## config.mk

```make
export PLATFORM = ihp-sg13g2
export DESIGN_NAME = alu_share_arbiter
export DESIGN_NICKNAME = d
export VERILOG_FILES = /design/src/rtl/alu_share_arbiter.sv
export SDC_FILE = /design/constraint.sdc
export NUM_CORES = 1
export LEC_CHECK = 0
export ABC_AREA = 0
export BUFFER_PORTS_ARGS = -buffer_cell sg13g2_buf_2
export CAP_MARGIN = 20
export CORE_ASPECT_RATIO = 1.4
export CORE_UTILIZATION = 25
export DETAILED_ROUTE_END_ITERATION = 6
export SYNTH_ARGS = -nofsm -noshare
export SYNTH_HDL_FRONTEND = slang
export SYNTH_SLANG_ARGS = --single-unit
export TNS_END_PERCENT = 50
```

## constraint.sdc

```tcl
create_clock -name clk -period 2.29 [get_ports clk]
set_clock_uncertainty 0.1 [all_clocks]
set_input_delay 0.3435 -clock clk [delete_from_list [all_inputs] [get_ports clk]]
set_output_delay 0.3435 -clock clk [all_outputs]
set_load 0.02 [all_outputs]
```

## src/rtl/alu_share_arbiter.sv

```systemverilog
// Purpose : shares one combinational ALU between two requesters, alternating grants under contention.
// Latency : accept cycle T, ALU evaluated in T+1, registered result offered from T+2 (3 cycles minimum per op).
// Backpressure: result held in RESP until rsp_ready; no new request is accepted while an op is in flight.
//
// Ports:
//   clk, rst_n                     clock, asynchronous active-low reset
//   reqX_valid/_a/_b/_op/_ready    requester X (X = 0,1) operation handshake; ready is combinational
//   alu_a, alu_b, alu_op           operands/opcode to the shared ALU (zero outside EXEC)
//   alu_result                     combinational ALU result, captured at the end of EXEC
//   rsp_data, rsp0_valid/rsp1_valid, rsp_ready   registered result and its owner
//   busy                           high whenever an operation is in flight
module alu_share_arbiter #(
    parameter int N   = 32,
    parameter int OPW = 4
) (
    input  logic           clk,
    input  logic           rst_n,
    input  logic           req0_valid,
    input  logic [N-1:0]   req0_a,
    input  logic [N-1:0]   req0_b,
    input  logic [OPW-1:0] req0_op,
    output logic           req0_ready,
    input  logic           req1_valid,
    input  logic [N-1:0]   req1_a,
    input  logic [N-1:0]   req1_b,
    input  logic [OPW-1:0] req1_op,
    output logic           req1_ready,
    output logic [N-1:0]   alu_a,
    output logic [N-1:0]   alu_b,
    output logic [OPW-1:0] alu_op,
    input  logic [N-1:0]   alu_result,
    output logic [N-1:0]   rsp_data,
    output logic           rsp0_valid,
    output logic           rsp1_valid,
    input  logic           rsp_ready,
    output logic           busy
);

    typedef enum logic [1:0] {
        IDLE = 2'd0,
        EXEC = 2'd1,
        RESP = 2'd2
    } state_t;

    state_t         state_q, state_d;
    logic           ptr_q, ptr_d;        // requester that wins when both are valid
    logic           grant_id;
    logic           accept;
    logic [N-1:0]   lat_a, lat_b;
    logic [OPW-1:0] lat_op;
    logic           lat_id;
    logic [N-1:0]   rsp_data_q;

    // A lone requester wins regardless of the pointer.
    assign grant_id = (req0_valid && req1_valid) ? ptr_q : req1_valid;

    always_comb begin
        state_d    = state_q;
        ptr_d      = ptr_q;
        accept     = 1'b0;
        req0_ready = 1'b0;
        req1_ready = 1'b0;
        alu_a      = '0;
        alu_b      = '0;
        alu_op     = '0;
        rsp0_valid = 1'b0;
        rsp1_valid = 1'b0;
        busy       = (state_q != IDLE);
        case (state_q)
            IDLE: begin
                // Ready is combinational, so it is masked while reset is held
                // to keep every output quiet during reset.
                if (rst_n && (req0_valid || req1_valid)) begin
                    accept     = 1'b1;
                    req0_ready = ~grant_id;
                    req1_ready = grant_id;
                    state_d    = EXEC;
                end
            end
            EXEC: begin
                alu_a   = lat_a;
                alu_b   = lat_b;
                alu_op  = lat_op;
                state_d = RESP;
            end
            RESP: begin
                rsp0_valid = ~lat_id;
                rsp1_valid = lat_id;
                if (rsp_ready) begin
                    state_d = IDLE;
                    ptr_d   = ~lat_id;
                end
            end
            default: state_d = IDLE;
        endcase
    end

    always_ff @(posedge clk or negedge rst_n) begin
        if (!rst_n) begin
            state_q    <= IDLE;
            ptr_q      <= 1'b0;
            lat_a      <= '0;
            lat_b      <= '0;
            lat_op     <= '0;
            lat_id     <= 1'b0;
            rsp_data_q <= '0;
        end else begin
            state_q <= state_d;
            ptr_q   <= ptr_d;
            // Operands are captured at acceptance so later requester changes
            // cannot disturb the in-flight operation.
            if (accept) begin
                lat_a  <= grant_id ? req1_a  : req0_a;
                lat_b  <= grant_id ? req1_b  : req0_b;
                lat_op <= grant_id ? req1_op : req0_op;
                lat_id <= grant_id;
            end
            if (state_q == EXEC) begin
                rsp_data_q <= alu_result;
            end
        end
    end

    assign rsp_data = rsp_data_q;

endmodule

```

# ---- Word-level counts from Yosys, hierarchy flattened
# Cells that the tools add are included.
dict set report op_classes {
  eq_ne 4
  n_mux 18
  n_reduce_logical 7
  bitwise 2
}
# cell count
set ops {}
lappend ops {{$mux 32} 4}
lappend ops {{$mux 1} 9}
lappend ops {{$mux 4} 2}
lappend ops {{$pmux 2 s3} 1}
lappend ops {{$mux 2} 2}
lappend ops {{$ne 2x2->1 const B} 2}
lappend ops {{$reduce_and 2->1} 2}
lappend ops {{$eq 2x1->1 const B} 1}
lappend ops {{$eq 2x2->1 const B} 1}
lappend ops {{$logic_and 1x1->1} 2}
lappend ops {{$logic_not 2->1} 1}
lappend ops {{$not 1->1} 2}
lappend ops {{$reduce_bool 2->1} 1}
lappend ops {{$logic_or 1x1->1} 1}
dict set report totals {
  output_inout_bits 105
  reg_bits 104
  word_cells 38
  in_bits 173
}

# ---- Longest topological paths before layout
dict set report logic_depth {
  word_depth 5
  depth_mapped 6
}

# ---- Least setup slack after synthesis
# Ideal clock, no wire load.
dict set report synth_path {
  path_kind {input to output}
  start {input rst_n}
  end {output req1_ready}
  arrival_time_ns 0.776
  required_time_ns 1.847
  stages 4
  slack_ns 1.070
  cell_sequence {buf_8 buf_4 inv_1 nor4_2}
}
dict set report synth_via {
  elab_chain_cells 3
}
# item line_no
set synth_rtl {}
lappend synth_rtl {{from (decl)} 17} ;# input logic rst_n,
lappend synth_rtl {{$logic_and 1x1->1} 73} ;# if (rst_n && (req0_valid || req1_valid)) begin
lappend synth_rtl {{$mux 1} 73}
lappend synth_rtl {{$mux 1} 69} ;# case (state_q)
lappend synth_rtl {{to (decl)} 27} ;# output logic req1_ready,
# No other way between the ends.

# ---- Final worst setup path
dict set report layout_path {
  start {register state_q[1]}
  end {output alu_b[5]}
}
dict set report layout_via {
  elab_chain_cells 2
}
# item line_no
set layout_rtl {}
lappend layout_rtl {{from (decl)} 45} ;# state_t state_q, state_d;
lappend layout_rtl {{from (signal assigned)} 108} ;# state_q <= state_d;
lappend layout_rtl {{$eq 2x1->1} 69}
lappend layout_rtl {{$mux 32} 69}
lappend layout_rtl {{to (decl)} 29} ;# output logic [N-1:0] alu_b,
# No other way between the ends.

==> results list <==
* Outcome: finished with violations
* Violations in the final reports: max-fanout violations
- Setup violations remaining at the end of the flow were counted as 0.
- The worst register-to-register path has a depth of 6.
- Proportion of power drawn by flip-flops and latches: 50.0%
- Final number of hold-violating endpoints: 0
- Once the floorplan was initialized, standard cells occupied 25.6% of the core.
- Counting distinct cell types in the post-synthesis netlist gives 22.
- Fill cells in the final layout number 2,642.
- Number of diodes: 0
* Area share of xor/xnor cells in the synthesized design: 0%
- The initial antenna violation count is 0.
- Full die area: 56,200 um^2
- Setup repair after global routing missed its margin: no
* Clock net sink count: 104
- Worst slew margin relative to its limit: 81.1%
* Via count of the first global-routing pass: 5,740
- Setup TNS: 0 ns
- A synthesized cell averages 16.3 um^2.
* Power per cell area: 543 nW/um^2
* Dominant combinational cell family by area after synthesis: simple AND/OR/NAND/NOR gates
* Net count after synthesis: 797
- From bottom edge to top edge, the die measures 274 um.
* Core box area: 39,800 um^2
- The die is 206 um wide.
- Across all layers, the routed design uses 5,527 vias.
- TritonCTS built the clock tree.
- Type of origin of the critical path: flip-flop
- Once layout is complete, the utilization of the core stands at 34.4%.
- Data on the critical path is required at its endpoint by 1.85 ns.
* Pins over their fanout limit: 1
- Site row count: 62
- Clock network power share: 21.6%
* Fraction of power spent switching nets: 26.0%
- Share of final-layout standard cells stronger than drive strength 1: 31.3%
* Final nets: 1,151
- In this run the clock root is driven by a buf_8.
- Peak supply drop: 4.59 mV
- Clock-pin slew was measured on the worst setup and hold paths at 0.03 ns.
- Category of the critical setup timing path: reg -> out
- Counting the buffers created by CTS gives 17.
- Maximum clock path buffer count: 2
- The count of nets left with antenna violations once routing finished came out at 0.
- The first global-routing pass estimated 43.0 mm of wire.
* Congestion Overflow GR: 0
- For this design the static power due to leakage is 1710 nW.
- Max-slew violations: 0
* Global Route Usage Sum: 6.80%
- Cell area after technology mapping: 10,200 um^2
- Overall power consumption after layout is estimated at 7.44 mW.
- Static timing analysis puts the maximum clock frequency at 529 MHz.
- The worst path needs 1.89 ns of the cycle, external delays included.
- After detailed routing, the average wire length per cell comes to 29.4 um.
- Total wire length: 28.9 mm
* Slew at the pin closest to its max-slew limit: 0.473 ns
- The worst hold path was traced through 3 stages.
- Mux cell area share after synthesis: 5.71%
- Source of the worst hold timing path: req0_a[8]
* RD Place Congestion: 0.545
* Number of levels the H-tree was split into: 4
* DRC violations left: 0
* Part of the cycle the worst path needs: 82.5%
- Cell internal power was estimated by the tool at 5.51 mW.
- Sequential area share after synthesis: 50.1%
- The min-delay analysis places its worst path in the category in -> reg.
* MaxCap Viol Count: 0
- Number of top-level design ports: 278
- Mean number of vias per cell: 5.62
* Switching power: 1.93 mW
* Insertion delay to the later sink of the worst-skew pair: 0.32 ns
- Worst Hold End: lat_a[8]
* First-iteration detailed-routing DRC count: 322
* Share of the synthesized area in compound gates (AO/OA/AOI/OAI): 10.0%
- Detailed Routing Iterations Pass 1: 5
- Number of port buffers: 277
* Combinational cell fraction of total power: 28.4%
* Resize count post-CTS: 0
- The worst register-to-register path begins at ptr_q.
* Post-Syn Instances: 624
- Maximum fanout along the worst path: 8
- For this run, the number of Yosys warnings is 1.
* Simple-gate area share of the yosys netlist: 19.6%
* Register-to-Register Setup Slack: 0.81 ns
- In this run, synthesis produced a sequential element count of 104.
- Compared with the post-synthesis result, the final layout area differs by 34.6%.
- Data on the critical path arrives at its endpoint at 1.45 ns.
- The worst setup path is captured at an output port.
* Half-perimeter wire length after placement: 24.0 mm
- The worst register-to-register path ends at lat_b[6].
- Pin count of the biggest net entering global routing: 17
- Inserted tap cell count: 0
-- critical path: stages, from the launching register on --
cell and delay, ns:
dfrbpq_1 0.21, nand2b_1 0.32, buf_8 0.18, buf_2 0.10
buf_1 0.14, nor2_1 0.08, buf_2 0.12
-- what timing repair did --
action,CTS,global route
setup buffers,0,0
hold endpoints to repair,0,4
hold buffers,0,4
-- flip-flops by register name (all words and copies together) (netlist names) --
register and count:
ptr_q 1, state_q 2, lat_a 32, lat_id 1
rsp_data 32, lat_op 4, lat_b 32
-- cell usage after synthesis (all sizes together) --
library cell / instances / area, um^2
mux2: 32 / 581
o21ai: 2 / 18.1
nor4: 69 / 762
or2: 1 / 9.07
nand2b: 70 / 635
and4: 1 / 14.5
nor2: 71 / 519
dfrbpq: 104 / 5090
buf: 58 / 717
nand3: 1 / 9.07
a21o: 1 / 12.7
nand2: 2 / 14.5
nand3b: 1 / 12.7
a221oi: 68 / 987
nor2b: 2 / 18.1
inv: 141 / 771
-- worst max-delay path by stage --
| stage | depth (start not counted) | startpoint | slack (ns) | end |
|---|---|---|---|---|
| after CTS | 6 | state_q[1] | 0.30 | alu_b[2] |
| after detailed placement | 7 | req0_valid | 0.59 | lat_b[6] |
| final | 6 | state_q[1] | 0.40 | alu_b[5] |
| after floorplan | 4 | rst_n | 1.07 | req1_ready |
| after global placement | 7 | req0_valid | 0.58 | lat_b[6] |
| after global routing | 6 | state_q[1] | 0.23 | alu_b[5] |
-- cell families after synthesis --
kind of cell	after synthesis
AND/OR/NAND/NOR	218
multiplexers	32
AO/OA/AOI/OAI	71
buffers and inverters	199
flip-flops	104
-- through the flow --
step / cells / worst slack, ns / cell area (um^2) / hold slack [ns]
4_1_cts: 980 / 0.300 / 13600 / 0.0771
3_5_place_dp: 955 / 0.585 / 12800 / 0.192
3_3_place_gp: 955 / 0.583 / 12800 / 0.189
2_1_floorplan: 624 / 1.07 / 10200 / 0.173
6_report: 984 / 0.401 / 13700 / 0.107
5_1_grt: 984 / 0.229 / 13700 / 0.000480
-- placed cells by master (no fill, tap or decap), types with 2 or more instances in the layout --
| cell | Yosys | routed |
|---|---|---|
| a221oi_1 | 68 | 68 |
| buf_1 | 15 | 102 |
| buf_16 | 0 | 16 |
| buf_2 | 23 | 283 |
| buf_4 | 8 | 2 |
| buf_8 | 12 | 3 |
| dfrbpq_1 | 104 | 104 |
| dlygate4sd3_1 | 0 | 4 |
| inv_1 | 139 | 147 |
| inv_2 | 2 | 2 |
| mux2_1 | 32 | 32 |
| nand2_1 | 2 | 2 |
| nand2b_1 | 70 | 70 |
| nor2_1 | 70 | 70 |
| nor2b_1 | 2 | 2 |
| nor4_1 | 68 | 68 |
| o21ai_1 | 2 | 2 |
-- layout make-up --
| type | instances | area [um^2] | share of cell area, % |
|---|---|---|---|
| Clock inverter | 8 | 43.5 | 0.318 |
| Timing Repair Buffer | 393 | 3450 | 25.2 |
| Inverter | 141 | 771 | 5.63 |
| Multi-Input combinational cell | 321 | 3590 | 26.2 |
| Sequential cell | 104 | 5090 | 37.2 |
| Clock buffer | 17 | 749 | 5.47 |
-- routing by layer --
layer   vias up  global-route usage (%)  wire, um
Metal4        2                   0.216       709
Metal2     2521                    17.5     15600
Metal3      113                    10.2     12500
Metal1     2891                       -         -
Metal5        -                       0         5
-- power groups by stage --
stage	logic, mW	registers [mW]	clock network [mW]
floorplan	1.16	3.88	0
global placement	2.12	3.73	0
detailed placement	2.13	3.75	0
CTS	2.14	3.73	1.65
global route	2.33	3.78	1.74
finish	2.11	3.72	1.60
Power figures use the tool's default switching activity.
